`config.mk`:
```
export PLATFORM = ihp-sg13g2
export DESIGN_NAME = result_to_ascii
export DESIGN_NICKNAME = d
export VERILOG_FILES = /design/src/rtl/result_to_ascii.sv
export SDC_FILE = /design/constraint.sdc
export NUM_CORES = 1
export LEC_CHECK = 0
export ABC_AREA = 0
export BUFFER_PORTS_ARGS = -buffer_cell sg13g2_buf_4
export CELL_PAD_IN_SITES_DETAIL_PLACEMENT = 0
export CELL_PAD_IN_SITES_GLOBAL_PLACEMENT = 1
export CORE_MARGIN = 22
export CORE_UTILIZATION = 49
export CTS_CLUSTER_DIAMETER = 30
export DETAILED_ROUTE_END_ITERATION = 8
export HOLD_SLACK_MARGIN = 0.05
export PLACE_DENSITY = 0.84
export REMOVE_ABC_BUFFERS = 1
export SLEW_MARGIN = 5
export SYNTH_ARGS = -nofsm -noshare
export SYNTH_HDL_FRONTEND = slang
export SYNTH_SLANG_ARGS = --single-unit
```
`constraint.sdc`:
```
create_clock -name clk -period 2.6 [get_ports clk]
set_clock_uncertainty 0.05 [all_clocks]
set_input_delay 0.26 -clock clk [delete_from_list [all_inputs] [get_ports clk]]
set_output_delay 0.26 -clock clk [all_outputs]
set_load 0.02 [all_outputs]
```
`src/rtl/result_to_ascii.sv`:
```
// -----------------------------------------------------------------------------
// result_to_ascii
//   Converts a signed two's-complement value into a left-justified ASCII
//   decimal string. The first character is placed in the top byte of text, and
//   unused bytes read as 8'h00. The conversion runs sequentially: WIDTH cycles of
//   double-dabble (shift-add-3) binary-to-BCD, then one BCD digit per cycle is
//   packed into the string, then a single-cycle done pulse is issued. Latency is
//   fixed at WIDTH+DIGITS+1 edges from the accepting edge, for every value.
//
// Ports
//   clk    in   1        clock, all logic on posedge
//   rst_n  in   1        synchronous reset, active low
//   start  in   1        request conversion; accepted only when busy==0
//   value  in   WIDTH    signed operand, sampled on the accepting edge only
//   busy   out  1        conversion in progress
//   done   out  1        one-cycle pulse: text/len valid
//   text   out  8*CHARS  ASCII string, char0 at text[8*CHARS-1 -: 8]
//   len    out  LW       number of valid characters (1..CHARS)
// -----------------------------------------------------------------------------
module result_to_ascii #(
  parameter  int WIDTH  = 32,
  parameter  int DIGITS = 10,
  localparam int CHARS  = DIGITS + 1,
  localparam int LW     = $clog2(CHARS + 1)
) (
  input  logic                 clk,
  input  logic                 rst_n,
  input  logic                 start,
  input  logic [WIDTH-1:0]     value,
  output logic                 busy,
  output logic                 done,
  output logic [8*CHARS-1:0]   text,
  output logic [LW-1:0]        len
);

  localparam int CNT_MAX = (WIDTH > DIGITS) ? WIDTH : DIGITS;
  localparam int CW      = $clog2(CNT_MAX);

  typedef enum logic [1:0] {IDLE, CONV, PACK, FIN} state_t;

  state_t                state, state_d;
  logic                  neg, neg_d;
  logic [WIDTH-1:0]      mag, mag_d;
  logic [4*DIGITS-1:0]   bcd, bcd_d;
  logic [CW-1:0]         cnt, cnt_d;
  logic                  started, started_d;
  logic [8*CHARS-1:0]    text_d;
  logic [LW-1:0]         len_d;
  logic                  busy_d, done_d;

  // Scratch values used only inside the combinational process.
  logic [4*DIGITS-1:0]   bcd_adj;
  logic [3:0]            nib;
  int                    pos;

  // NOTE: every signal written here gets a default first, so no path through
  // the case statement leaves a value unassigned and no latch is inferred.
  always_comb begin
    state_d   = state;
    neg_d     = neg;
    mag_d     = mag;
    bcd_d     = bcd;
    cnt_d     = cnt;
    started_d = started;
    text_d    = text;
    len_d     = len;
    busy_d    = busy;
    done_d    = 1'b0;
    bcd_adj   = bcd;
    nib       = '0;
    pos       = 0;

    case (state)
      IDLE: begin
        if (start) begin
          neg_d     = value[WIDTH-1];
          // Negating the most negative value wraps to 2**(WIDTH-1), which is
          // exactly its magnitude when read as unsigned.
          mag_d     = value[WIDTH-1] ? (~value + 1'b1) : value;
          bcd_d     = '0;
          cnt_d     = '0;
          started_d = 1'b0;
          text_d    = '0;
          len_d     = '0;
          busy_d    = 1'b1;
          state_d   = CONV;
        end
      end

      CONV: begin
        for (int i = 0; i < DIGITS; i++) begin
          if (bcd[4*i +: 4] >= 4'd5) bcd_adj[4*i +: 4] = bcd[4*i +: 4] + 4'd3;
        end
        bcd_d = {bcd_adj[4*DIGITS-2:0], mag[WIDTH-1]};
        mag_d = {mag[WIDTH-2:0], 1'b0};
        cnt_d = cnt + 1'b1;
        if (cnt == CW'(WIDTH - 1)) begin
          cnt_d   = '0;
          state_d = PACK;
        end
      end

      PACK: begin
        // The BCD register is shifted up one nibble per cycle, so the digit
        // under consideration is always the top nibble.
        nib   = bcd[4*DIGITS-1 -: 4];
        bcd_d = {bcd[4*DIGITS-5:0], 4'h0};
        if (started || (nib != 4'h0) || (cnt == CW'(DIGITS - 1))) begin
          pos = int'(len);
          if (!started && neg) begin
            text_d[8*(CHARS-1-pos) +: 8] = 8'h2D;
            pos = pos + 1;
          end
          text_d[8*(CHARS-1-pos) +: 8] = 8'h30 + {4'h0, nib};
          len_d     = LW'(pos + 1);
          started_d = 1'b1;
        end
        cnt_d = cnt + 1'b1;
        if (cnt == CW'(DIGITS - 1)) begin
          cnt_d   = '0;
          state_d = FIN;
        end
      end

      FIN: begin
        done_d  = 1'b1;
        busy_d  = 1'b0;
        state_d = IDLE;
      end

      default: state_d = IDLE;
    endcase
  end

  // NOTE: state is updated with non-blocking assignments so every register
  // samples the values computed from the same pre-edge state.
  always_ff @(posedge clk) begin
    if (!rst_n) begin
      state   <= IDLE;
      neg     <= 1'b0;
      mag     <= '0;
      bcd     <= '0;
      cnt     <= '0;
      started <= 1'b0;
      text    <= '0;
      len     <= '0;
      busy    <= 1'b0;
      done    <= 1'b0;
    end else begin
      state   <= state_d;
      neg     <= neg_d;
      mag     <= mag_d;
      bcd     <= bcd_d;
      cnt     <= cnt_d;
      started <= started_d;
      text    <= text_d;
      len     <= len_d;
      busy    <= busy_d;
      done    <= done_d;
    end
  end

endmodule

```
==> results of run 1 <==
==> cell usage in the layout (no fill, tap or decap) <==
cell                  netlist  layout
sg13g2_a21o_1              36      36
sg13g2_a21oi_1             95      95
sg13g2_a21oi_2              3       3
sg13g2_a221oi_1            37      37
sg13g2_a22oi_1             80      80
sg13g2_and2_1              36      36
sg13g2_and3_1               6       6
sg13g2_and4_1               5       5
sg13g2_buf_1              116     112
sg13g2_buf_16               0      16
sg13g2_buf_2               28       4
sg13g2_buf_4               10     106
sg13g2_buf_8                1      33
sg13g2_dfrbpq_1           153     153
sg13g2_dlygate4sd3_1        0      13
sg13g2_inv_1               53      60
sg13g2_inv_2                2       2
sg13g2_mux2_1              11      11
sg13g2_nand2_1             90      90
sg13g2_nand2b_1            44      44
sg13g2_nand3_1             45      45
sg13g2_nand3b_1            14      14
sg13g2_nand4_1             17      17
sg13g2_nor2_1              74      74
sg13g2_nor2_2               2       2
sg13g2_nor2b_1             26      26
sg13g2_nor3_1              41      41
sg13g2_nor3_2               4       4
sg13g2_nor4_1              15      15
sg13g2_nor4_2               3       3
sg13g2_o21ai_1            131     131
sg13g2_or2_1               11      11
sg13g2_or3_1                9       9
sg13g2_or4_1                2       2
sg13g2_tiehi                1     153
sg13g2_tielo                1      22
sg13g2_xnor2_1              8       8
sg13g2_xor2_1               8       8
==> stage by stage <==
stage | utilization | area (um^2) | power (mW)
6_report | 0.618 | 21600 | 6.28
5_1_grt | 0.618 | 21600 | 6.47
4_1_cts | 0.618 | 21600 | 6.31
3_5_place_dp | 0.568 | 19800 | 3.65
3_3_place_gp | 0.568 | 19800 | 3.64
2_1_floorplan | - | 17500 | 3.49
==> state kept, by name (all words and copies together), names as in the netlist <==
| signal | flops |
|---|---|
| bcd | 40 |
| mag | 32 |
| done | 1 |
| started | 1 |
| state | 2 |
| cnt | 5 |
| busy | 1 |
| neg | 1 |
| text | 66 |
| len | 4 |
==> timing repair <==
item,4_1_cts,5_1_grt
hold buffers,12,1
setup endpoints to repair,0,0
endpoints found under the hold margin,12,1
==> cell type report <==
class	instances	share of cell area
Multi-Input combinational cell	853	0.389
Tie cell	175	0.0588
Clock inverter	7	0.00176
Inverter	55	0.0140
Clock buffer	49	0.0696
Sequential cell	153	0.347
Timing Repair Buffer	235	0.120
==> worst max-delay path, stage by stage <==
cell,delay [ns]
sg13g2_dlygate4sd3_1,0.36
sg13g2_buf_4,0.08
sg13g2_nor4_2,0.24
sg13g2_nand4_1,0.43
sg13g2_nor3_2,0.30
sg13g2_mux2_1,0.22
sg13g2_nor4_1,0.12
==> power by group through the flow <==
stage,logic (mW),clock network [mW],registers [mW]
6_report,0.364,2.64,3.28
5_1_grt,0.406,2.78,3.28
4_1_cts,0.357,2.67,3.28
3_5_place_dp,0.344,0,3.30
3_3_place_gp,0.341,0,3.30
2_1_floorplan,0.192,0,3.30
==> how the worst min path moves through the flow <==
stage / startpoint / endpoint / slack [ns] / cells after the start
5_1_grt: value[14] / mag[14] / 0.05 / 3
2_1_floorplan: mag[11] / mag[11] / 0.23 / 2
6_report: value[13] / mag[13] / 0.08 / 3
3_3_place_gp: text[52] / text[52] / 0.24 / 2
3_5_place_dp: text[57] / text[57] / 0.24 / 2
4_1_cts: value[26] / mag[26] / 0.05 / 3
==> kinds of logic (layout without fill, tap and decap cells) <==
logic type      Yosys count  after routing  synth area share
compound gates          382            382             0.226
xor+xnor                 16             16            0.0133
buf+inv                 210            346            0.0897
flops                   153            153             0.429
mux                      11             11            0.0114
other cells               2            175          0.000831
simple gates            444            444             0.229
==> metal layers <==
metal | vias up | track usage | wire (um)
Metal4 | 0 | 0.00218 | 1200
Metal3 | 211 | 0.154 | 17800
Metal2 | 4217 | 0.229 | 19900
Metal1 | 4839 | - | -
Metal5 | - | 0 | 0
==> reports/results.txt, run 1 <==
The number of maximum-capacitance constraint violations is 0. TritonCTS built the clock tree. The top-area cell type share of the netlist area came out at 0.429.

For this design the ratio of total power to cell area is 291 mW/mm^2. The wire length of the first global-routing pass came out at 61,100 um. The remaining antenna violation count after routing is 0. For the share of the yosys chip area belonging to registers, the log shows 0.429.

Worst reg-to-reg path cell count: 6. The floorplan has 49 rows. Fraction of final layout cells sized beyond drive strength 1: 0.113. The finished layout holds 1,527 standard cells, fillers aside. The register share of total power is 0.522. The worst setup path is captured at a flop. The iteration count of the initial detailed-routing pass was 5. Critical register-to-register path startpoint: cnt[1].

The run finished, with violations left. Post-detailed-route wirelength per cell: 25.4 um. The relative area change from synthesis to final layout works out to 23.7%. The logs give 0.0828 ns for the hold slack and 0 for the count of inserted tapcells.

The quantity of I/O buffers inserted on ports is 106, and the number of diodes added for antenna fixing is 0. Tracing the worst setup path back leads to its startpoint at value[0]. The worst voltage drop across the vdd grid was 0.0106 V. The count of synthesis-stage warnings from yosys came out at 1. The logs give 3 for the maximum number of buffers from clock root to sink and 0.0349 mm^2 for the core area. The die covers 0.0542 mm^2.

For this block, the routed nets add up to 38,800 um of wire. The filler cells instantiated in the layout total 1,912. The min-delay analysis places its worst path in the category input port to flop.

The number of setup buffers added after CTS is 0. The number of different library cells in the post-synthesis netlist is 36. The worst setup path is launched from an input port. The post-CTS resize count is 0. The classification of the worst setup path is input port to flop.

The switching share of power was 0.170; the initial antenna violation count was 0. The worst register-to-register path ends at text[8]. The run gives 5.21 mW as the internal power.

The floorplan step set the die width to 233 um. The most repeated cell in the gate-level netlist after synthesis is sg13g2_dfrbpq_1. The top-level I/O count came out at 129. The run gives 0.058 as the combinational fraction of design power. The tools report the estimated wirelength of the detail-placed design as 30,300 um. The fraction of the cycle the final worst path needs was 0.708; the highest attainable clock frequency was 543 MHz.

Synthesis handed over a netlist of 1,218 instances. Across the whole layout, storage elements account for 0.00750 mm^2. In this run the vertical extent of the chip is 233 um. Summing every instance area after synthesis gives 0.0175 mm^2. The number of nets in the final layout is 1,557, and the reported leakage power is 944 nW. Clock-pin slew was measured on the worst setup and hold paths at 0.03 ns.

The later pin in the worst-skew pair is clocked with a latency of 0.37 ns. The tools report the cell total after placement as 1,458. The biggest area consumer among synthesized cells is sg13g2_dfrbpq_1. The global placer's final weighted congestion was 0.533; the CTS H-tree depth was 5. The required time at the worst-slack endpoint was 2.78 ns. For this run, design rule violations remaining after detail routing come to 0. The run gives 1.07 mW as the switching power summed over all nets.

The slack of the worst reg-to-reg path is 0.78 ns. The final max-slew violation count was 0. Setup repair after global routing left no endpoint under its margin. The relative contribution of the clock network to total power is 0.420, and the max-fanout violation count is 1. Following the worst setup path forward leads to its endpoint at mag[28]. Across all setup checks in the final design, the least slack found is 0.758 ns.

Before CTS, the worst setup slack after placement is 0.771 ns. Ranked by total cell area, the synthesized netlist is headed by sg13g2_dfrbpq_1 (43%), sg13g2_o21ai_1 (6.8%), sg13g2_a22oi_1 (5.0%). The multi-input combinational cells in the finished layout cover a total of 0.00839 mm^2.

After layout, the minimum clock period comes to 1.84 ns. CTS saw 153 sinks. The total setup violations reported at the end of the flow was 0. The pin count of the biggest net entering global routing was 17; the total CTS buffers was 49. By count the netlist is led by sg13g2_dfrbpq_1 (153), sg13g2_o21ai_1 (131), sg13g2_buf_1 (116).

The average footprint of a synthesized cell was 14.3 um^2; the total overflow reported by the global router was 0. The total global routing track utilization was 0.0943; the detailed-route vias per instance was 6.07. Adding up every negative setup slack in the final design gives 0 ns. The routed layout has 9,267 vias.

The dominant register cell in the synthesized netlist was sg13g2_dfrbpq_1. The number of flip-flops and latches in the synthesized netlist was 153. The tree is rooted in a sg13g2_buf_8. The final reports fail on fanout limit.

For the tightest slew margin relative to the limit, the log shows 0.800. The tools report the final count of hold timing violations as 0. Actual transition at the worst max-transition pin: 0.501 ns.

Via count of the first global-routing pass: 9,339. The tools report the starting density of the core as 0.500. For the worst setup path, the data arrival time is 2.02 ns. The violation count after the first detailed-routing iteration was 521; the largest fanout on the critical path was 7.
No activity file was read; power rests on OpenSTA's default activity.
==> run 2: changes to the inputs <==
CORE_UTILIZATION = 46   (was 49)
PLACE_DENSITY = 0.79   (was 0.84)
clock period = 1.9 ns   (was 2.6 ns; I/O delays follow)
==> run 2 against run 1 <==
Compared with the run above: the flow still finishes with violations (fanout limit); utilization is 2.8 points lower; setup slack got worse by 0.60 ns; power up 38%; final cell count up 2.7%; largest power group unchanged; combinational power rose by 47%; critical endpoint is now mag[19].
==> reports/results.txt, run 2 (synthesis gave the netlist of run 1 again) <==
The count of inserted tapcells was 0 (unchanged). The iteration count of the initial detailed-routing pass is 4 (-1). The reported leakage power came out at 1080 nW (+14%). For the total CTS buffers, the log shows 49 (unchanged).

The required time at the worst-slack endpoint is 2.11 ns (-0.67 ns), and the final max-slew violation count is 0 (unchanged). Actual transition at the worst max-transition pin: 0.540 ns (+0.0392 ns). Die height: 239 um (+2.6%). The routed wire length is 39,800 um (+2.4%), and the core area is 0.0375 mm^2 (+7.3%). The initial antenna violation count came out at 0 (unchanged). The global placer's final weighted congestion is 0.528 (-0.96%).

The cell chosen for the clock root is sg13g2_buf_8. The total global routing track utilization is 0.0916 (-0.00273), and the maximum number of buffers from clock root to sink is 3 (unchanged). Pre-CTS setup slack: 0.224 ns (-0.547 ns). The quantity of I/O buffers inserted on ports was 106 (unchanged); the fraction of final layout cells sized beyond drive strength 1 was 0.115 (+0.00214). For the Metal4 wire length, the log shows 1250 um (+4.9%). The fraction of the cycle the final worst path needs is 0.916, and the areal power density over the cells is 391 mW/mm^2 (+35%).

The remaining antenna violation count after routing came out at 0 (unchanged). The worst setup path is of the input port to flop kind. Clock-pin slew reported for the worst setup and hold paths after clock tree synthesis: 0.03 ns (about the same). The estimated wirelength of the detail-placed design is 30,700 um (+1.3%), and the total via count after detailed routing is 9,415 (+1.6%). The uppermost signal routing layer after detailed routing is Metal4.

The number of flip-flops under the largest register name works out to 66 (unchanged). On the critical path the largest part of the delay comes from buffers and inverters. The post-detailed-route wirelength per cell is 25.4 um (-0.24%). Ranked by flip-flop count, first place goes to text. The violation count after the first detailed-routing iteration is 520 (-0.19%), and the CTS H-tree depth is 5 (unchanged).

The signal on the critical path passes through dlygate4sd3_1 > buf_4 > nor4_2 > and4_1 > nand3_1 > mux2_1 > dlygate4sd3_1 > nand2_1. The relative area change from synthesis to final layout was 26.6%. The switching share of power was 0.172 (+0.00257).

The highest attainable clock frequency was 575 MHz. For the number of nets in the final layout, the log shows 1,598 (+2.6%). The run gives 7.16 mW (+37%) as the internal power. The tools report the number of maximum-capacitance constraint violations as 0 (unchanged). The register share of total power is 0.518 (-0.004). The launching element type of the critical path is an input port. The total setup violations reported at the end of the flow came out at 0 (unchanged). The worst-path cell with the longest stage delay was sg13g2_dlygate4sd3_1.

The relative contribution of the clock network to total power was 0.420 (about the same). The tools report the max-fanout violation count as 1 (unchanged). Setup repair after global routing left no endpoint under its margin. The tools report the setup TNS after final layout as 0 ns (unchanged).

The remaining routing DRC violations was 0 (unchanged); the number of clock sinks was 153 (unchanged). The run gives 0.0147 V (+38%) as the worst voltage drop across the vdd grid. The final count of hold timing violations is 0 (unchanged). In the final layout, the registers with the most flip-flops are text x66, bcd x40, mag x32. The full die area came out at 0.0571 mm^2 (+5.3%). The count of buffering cells on the critical path with inverters included was 3 (+1).

The run gives 1.49 mW (+40%) as the switching power summed over all nets. The flow ran to the end, but the final reports show violations. In the layout the commonest cells are sg13g2_dfrbpq_1 (153), sg13g2_tiehi (153), sg13g2_o21ai_1 (131). The largest fanout on the critical path was 7 (unchanged).

Via count of the first global-routing pass: 9,497 (+1.7%). The end-of-flow core utilization came out at 0.590 (-0.0280). The pin count of the biggest net entering global routing is 17 (unchanged). The clock period could shrink to 1.74 ns.

For the cell total after placement, the log shows 1,479 (+1.4%). Most frequent cell on the critical path: sg13g2_dlygate4sd3_1. The final critical-path setup slack was 0.159 ns (-0.599 ns). TritonCTS built the clock tree. The tools report the endpoint class of the critical path as a flop. The logs give 0 (unchanged) for the number of diodes added for antenna fixing and 51 (+4.1%) for the row count.

The die extent in x was 239 um (+2.6%). The starting density of the core was 0.466 (-0.0338). For the Metal3 routed wirelength, the log shows 17,600 um (-0.77%).

The tools report the top-level I/O count as 129 (unchanged). The arrival time at the worst endpoint came out at 1.95 ns (-0.07 ns). The total overflow reported by the global router is 0 (unchanged).

The combinational fraction of design power came out at 0.062 (+0.004). The checks that failed: fanout limit. The clock latency on the worst-skew pair is 0.37 ns (about the same), and the wire length of the first global-routing pass is 62,500 um (+2.3%).

For the post-route Metal2 wirelength, the log shows 20,900 um (+5.2%). The maximum single-stage delay on the critical path was 0.36 ns (-0.07 ns). The tightest slew margin relative to the limit came out at 0.785 (-0.0156). The run gives 1,568 (+2.7%) as the count of placed standard cells in the final layout, fillers left out. Type of the tightest min-delay check: input port to flop. The detailed-route vias per instance was 6.00 (-1.1%).
## run 2: cell types whose count changed in the layout (fill, tap and decap cells not counted), sizes merged
cell,previous run,this run
dlygate4sd3,13,32
buf,271,293
## run 2: cell type report
class,count,area (um^2)
clock inverter,7,38.1
timing repair buffer,276,3110
inverter,55,303
multi-input combinational,853,8400
sequential,153,7500
tie,175,1270
fill,2090,15400
clock buffer,49,1500
## run 2: power by group through the flow
| stage | Clock [mW] | Combinational, mW | Sequential (mW) |
|---|---|---|---|
| floorplan | 0 | 0.262 | 4.52 |
| global placement | 0 | 0.476 | 4.52 |
| global route | 3.85 | 0.592 | 4.49 |
| detailed placement | 0 | 0.479 | 4.52 |
| CTS | 3.68 | 0.521 | 4.49 |
| finish | 3.64 | 0.534 | 4.49 |
## run 2: layer usage
metal   global-route usage  vias to the layer above
Metal2               0.231                     4261
Metal3               0.144                      230
Metal4            0.000457                        0
Metal5                   0                        -
Metal1                   -                     4924
## run 2: final timing paths
| check | from | end | slack [ns] | cells past startpoint |
|---|---|---|---|---|
| setup / recovery | value[0] | mag[19] | 0.16 | 8 |
| hold reg to reg | bcd[23] | bcd[27] | 0.24 | 2 |
| setup reg to reg | state[1] | text[35] | 0.16 | 7 |
| hold / removal | value[24] | mag[25] | 0.09 | 4 |
## run 2: timing repair
item / in CTS / in global routing
hold buffers: 31 / 1
endpoints found under the hold margin: 28 / 1
gates resized for setup: 0 / 2
setup endpoints to repair: 0 / 2
setup buffers: 0 / 1
## run 2: worst reg2reg max path, stage delays in order (launching register included)
cell	delay [ns]
sg13g2_dfrbpq_1	0.25
sg13g2_nor2b_1	0.18
sg13g2_buf_2	0.17
sg13g2_buf_1	0.20
sg13g2_nand3_1	0.11
sg13g2_a221oi_1	0.35
sg13g2_a22oi_1	0.22
sg13g2_o21ai_1	0.07
## run 2: per-stage QoR
stage | hold WS, ns | cell area, um^2 | power [mW]
floorplan | 0.222 | 17500 | 4.78
global placement | 0.229 | 20000 | 5.00
detailed placement | 0.232 | 20000 | 5.00
CTS | 0.0517 | 22100 | 8.69
global route | 0.0597 | 22100 | 8.93
finish | 0.0851 | 22100 | 8.66
==> run 3: changes to the inputs <==
ABC_AREA = 1   (was 0)
CORE_UTILIZATION = 45   (was 46)
==> run 3 against run 2 <==
Compared with the run above: the run still ends with fanout limit unresolved; die area down 4.4%; routed wire length down 14%; hold slack lost 0.0039 ns; flip-flop and latch count unchanged; critical path depth up 13; synthesized cell count shrank 5.4%; global-route usage decreased by 0.88 points; combinational power is 120% higher.
==> reports/results.txt, run 3 <==
The run finished, with violations left. The final reports fail on fanout limit. The number of different library cells in the post-synthesis netlist was 34 (-5.6%); the iteration count of the initial detailed-routing pass was 5 (+1). The starting density of the core is 0.462 (-0.00451), and the relative contribution of the clock network to total power is 0.381 (-0.039). Full die area: 0.0546 mm^2 (-4.4%). The tools report the max-fanout violation count as 1 (unchanged). The estimated wirelength of the detail-placed design is 26,800 um (-13%), and the fraction of final layout cells sized beyond drive strength 1 is 0.144 (+0.0284).

The number of diodes added for antenna fixing is 0 (unchanged). For the pre-CTS setup slack, the log shows -0.0384 ns (-0.262 ns). The worst setup path is of the flop to flop kind. The most critical setup path has its endpoint at text[18]. The areal power density over the cells is 457 mW/mm^2 (+17%), and the final max-slew violation count is 0 (unchanged). For the maximum number of buffers from clock root to sink, the log shows 3 (unchanged). First element of the critical path: neg. The total overflow reported by the global router was 0 (unchanged); the total CTS buffers was 49 (unchanged).

The logs give 0 ns (unchanged) for the setup TNS after final layout and 0.0828 (-0.00877) for the total global routing track utilization. In the synthesized netlist the dominant register cell turns out to be sg13g2_dfrbpq_1. The count of synthesis-stage warnings from yosys is 1 (unchanged), and the combinational fraction of design power is 0.124 (+0.062). The highest attainable clock frequency came out at 541 MHz (-5.9%). The most repeated cell in the gate-level netlist after synthesis was sg13g2_a21oi_1. The pin count of the biggest net entering global routing was 17 (unchanged).

TritonCTS built the clock tree. Counting instances in the post-synthesis netlist gives the leading cell types as sg13g2_a21oi_1 (203), sg13g2_nand2_1 (155), sg13g2_dfrbpq_1 (153). The largest fanout on the critical path works out to 4 (-3). The logs give 844 um (-33%) for the Metal4 wire length and 5 (unchanged) for the CTS H-tree depth. The worst reg-to-reg path cell count came out at 21 (+14).

The tools report the switching power summed over all nets as 1.95 mW (+31%). The logs give 8,473 (-10%) for the total via count after detailed routing and 0 (unchanged) for the number of maximum-capacitance constraint violations. The reported leakage power is 998 nW (-7.6%). The actual transition at the worst max-transition pin is 0.694 ns (+0.154 ns), and the final-layout fill cell count is 1,959 (-6.3%).

Average footprint of a synthesized cell: 14.0 um^2 (-2.1%). The number of nets in the final layout is 1,546 (-3.3%). Die height: 234 um (-2.2%). In this run the critical register-to-register path is captured at text[18].

For the slack of the worst reg-to-reg path, the log shows 0.05 ns (-0.11 ns). The cell chosen for the clock root is sg13g2_buf_8. For the arrival time at the worst endpoint, the log shows 2.04 ns (+0.09 ns). Final critical-path setup slack: 0.0504 ns (-0.109 ns).

The top-level I/O count was 129 (unchanged); the core area was 0.0350 mm^2 (-6.5%). The wire length of the first global-routing pass came out at 53,800 um (-14%). The total setup violations reported at the end of the flow was 0 (unchanged). The min-delay analysis places its worst path in the category input port to flop. The run gives 0.464 (+0.0344) as the share of the yosys chip area belonging to registers. The relative area change from synthesis to final layout was 28.5%; the row count was 49 (-3.9%). The number of clock sinks is 153 (unchanged), and the switching share of power is 0.206 (+0.0333). Detailed-route vias per instance: 5.59 (-6.9%). The initial antenna violation count was 0 (unchanged). The clock-pin slew reported for the worst setup and hold paths after clock tree synthesis works out to 0.03 ns (about the same).

The register with the most flip-flops in the final layout is text. The biggest area contributor in the post-synthesis netlist is sg13g2_dfrbpq_1. The minimum clock period works out to 1.85 ns (+0.109 ns).

Remaining routing DRC violations: 0 (unchanged). For the remaining antenna violation count after routing, the log shows 0 (unchanged). Yosys attributes the largest share of cell area to sg13g2_dfrbpq_1 (46%), sg13g2_a21oi_1 (11%), sg13g2_nand2_1 (7.0%). The quantity of I/O buffers inserted on ports works out to 106 (unchanged). The startpoint identified for the worst register-to-register timing path is neg.

The via count of the first global-routing pass came out at 8,443 (-11%). The fraction of the cycle the final worst path needs was 0.973 (+0.0574). Routed wire length: 34,200 um (-14%). The register share of total power was 0.495 (-0.023). The area of the multi-input gates came out at 0.00720 mm^2 (-14%). The endpoint class of the critical path is a flop. The logs give 0.00750 mm^2 (about the same) for the area taken by flip-flops and latches and 0.0120 V (-18%) for the worst voltage drop across the vdd grid. The clock latency on the worst-skew pair is 0.37 ns (about the same). The top cell types in the final layout, fill and taps aside, are sg13g2_a21oi_1 (200), sg13g2_nand2_1 (153), sg13g2_tiehi (153). The required time at the worst-slack endpoint came out at 2.09 ns (-0.02 ns). The number of flip-flops under the largest register name was 66 (unchanged); the gate count of the mapped netlist was 1,152 (-5.4%). The tools report the tightest slew margin relative to the limit as 0.723 (-0.0615).

The count of inserted tapcells is 0 (unchanged), and the total power after layout is 9.49 mW (+9.6%). STA classifies the critical path startpoint as a flop. The post-route Metal2 wirelength was 18,900 um (-9.6%). The top-area cell type share of the netlist area was 0.464 (+0.0344). The post-synthesis instance area is 0.0162 mm^2 (-7.4%), and the violation count after the first detailed-routing iteration is 421 (-19%). The largest registers in the layout are text x66, bcd x40, mag x32. The number of flip-flops and latches in the synthesized netlist came out at 153 (unchanged). The post-detailed-route wirelength per cell is 22.6 um (-11%).

For the final count of hold timing violations, the log shows 0 (unchanged). For the Metal3 routed wirelength, the log shows 14,500 um (-18%). Leaving out fill and tap cells, the most frequent cell in the layout is sg13g2_a21oi_1.

The run gives 7.54 mW (+5.2%) as the internal power. The die extent in x was 234 um (-2.2%); the global placer's final weighted congestion was 0.549 (+3.9%).
[run 3: cell count changes after synthesis, sizes merged, moves of 13 or more]
cell	change
a21oi	+107
nand2	+76
o21ai	-67
inv	+61
buf	-53
nor2	+42
a22oi	-41
and2	-36
nand2b	-33
nor3	-27
nor2b	-19
a221oi	-18
xnor2	+18
nor4	-13
[run 3: timing repair]
item,4_1_cts,5_1_grt
setup endpoints to repair,0,45
hold buffers,9,1
setup buffers,0,15
resized for setup,0,22
endpoints found under the hold margin,13,1
[run 3: routing by layer]
metal / vias up / global-route usage / part of all wire
Metal3: 143 / 0.126 / 0.42
Metal4: 0 / 0 / 0.025
Metal1: 4500 / - / -
Metal5: - / 0 / 0
Metal2: 3830 / 0.215 / 0.55
[run 3: area by class of cell]
| class | count | share of cell area |
|---|---|---|
| repair buffers | 238 | 0.126 |
| flip-flops and latches | 153 | 0.361 |
| tie cells | 175 | 0.0611 |
| clock inverters | 7 | 0.00183 |
| clock buffers | 49 | 0.0724 |
| inverters | 116 | 0.0316 |
| multi-input cells | 778 | 0.346 |
[run 3: critical path: stages (launching register included)]
cell and delay (ns):
sg13g2_dfrbpq_2 0.18, sg13g2_inv_2 0.03, sg13g2_nor2_2 0.07, sg13g2_inv_2 0.06
sg13g2_nor2_2 0.06, sg13g2_inv_1 0.05, sg13g2_a22oi_1 0.13, sg13g2_inv_2 0.06
sg13g2_nor2_2 0.09, sg13g2_inv_2 0.05, sg13g2_nand2_2 0.04, sg13g2_nand2_2 0.07
sg13g2_buf_8 0.09, sg13g2_inv_4 0.04, sg13g2_nand2_2 0.06, sg13g2_nor2_2 0.08
sg13g2_inv_2 0.04, sg13g2_o21ai_1 0.11, sg13g2_nand2_2 0.08, sg13g2_nor3_2 0.16
sg13g2_a21oi_1 0.06, sg13g2_a21oi_1 0.07
[run 3: how the worst min path moves through the flow]
stage / start / endpoint / slack (ns) / cells after the start
finish: value[26] / mag[26] / 0.08 / 5
global route: value[26] / mag[26] / 0.07 / 5
floorplan: cnt[2] / cnt[2] / 0.22 / 2
detailed placement: cnt[2] / cnt[2] / 0.24 / 2
CTS: value[26] / mag[26] / 0.06 / 5
global placement: cnt[2] / cnt[2] / 0.23 / 2
[run 3: stage by stage]
| step | area, um^2 | utilization | hold slack [ns] | instances |
|---|---|---|---|---|
| finish | 20800 | 0.593 | 0.0811 | 1516 |
| global route | 20800 | 0.593 | 0.0745 | 1516 |
| CTS | 20600 | 0.588 | 0.0606 | 1501 |
| detailed placement | 18900 | 0.540 | 0.237 | 1436 |
| global placement | 18900 | 0.540 | 0.232 | 1436 |
| floorplan | 16600 | - | 0.217 | 1222 |
[run 3: cell families (layout without fill, tap and decap cells)]
| logic type | after synthesis | after routing | synth area share |
|---|---|---|---|
| AO/OA/AOI/OAI | 353 | 353 | 0.215 |
| XOR/XNOR | 30 | 30 | 0.0269 |
| buffers and inverters | 219 | 410 | 0.0936 |
| flip-flops | 153 | 153 | 0.464 |
| other | 2 | 175 | 0.000898 |
| AND/OR/NAND/NOR | 395 | 395 | 0.200 |
[run 3: power groups by stage]
stage	clock, mW	sequential [mW]	combinational (mW)
2_1_floorplan	0	4.73	0.711
3_3_place_gp	0	4.73	1.13
3_5_place_dp	0	4.74	1.13
4_1_cts	3.66	4.70	1.15
5_1_grt	3.82	4.71	1.32
6_report	3.61	4.70	1.18
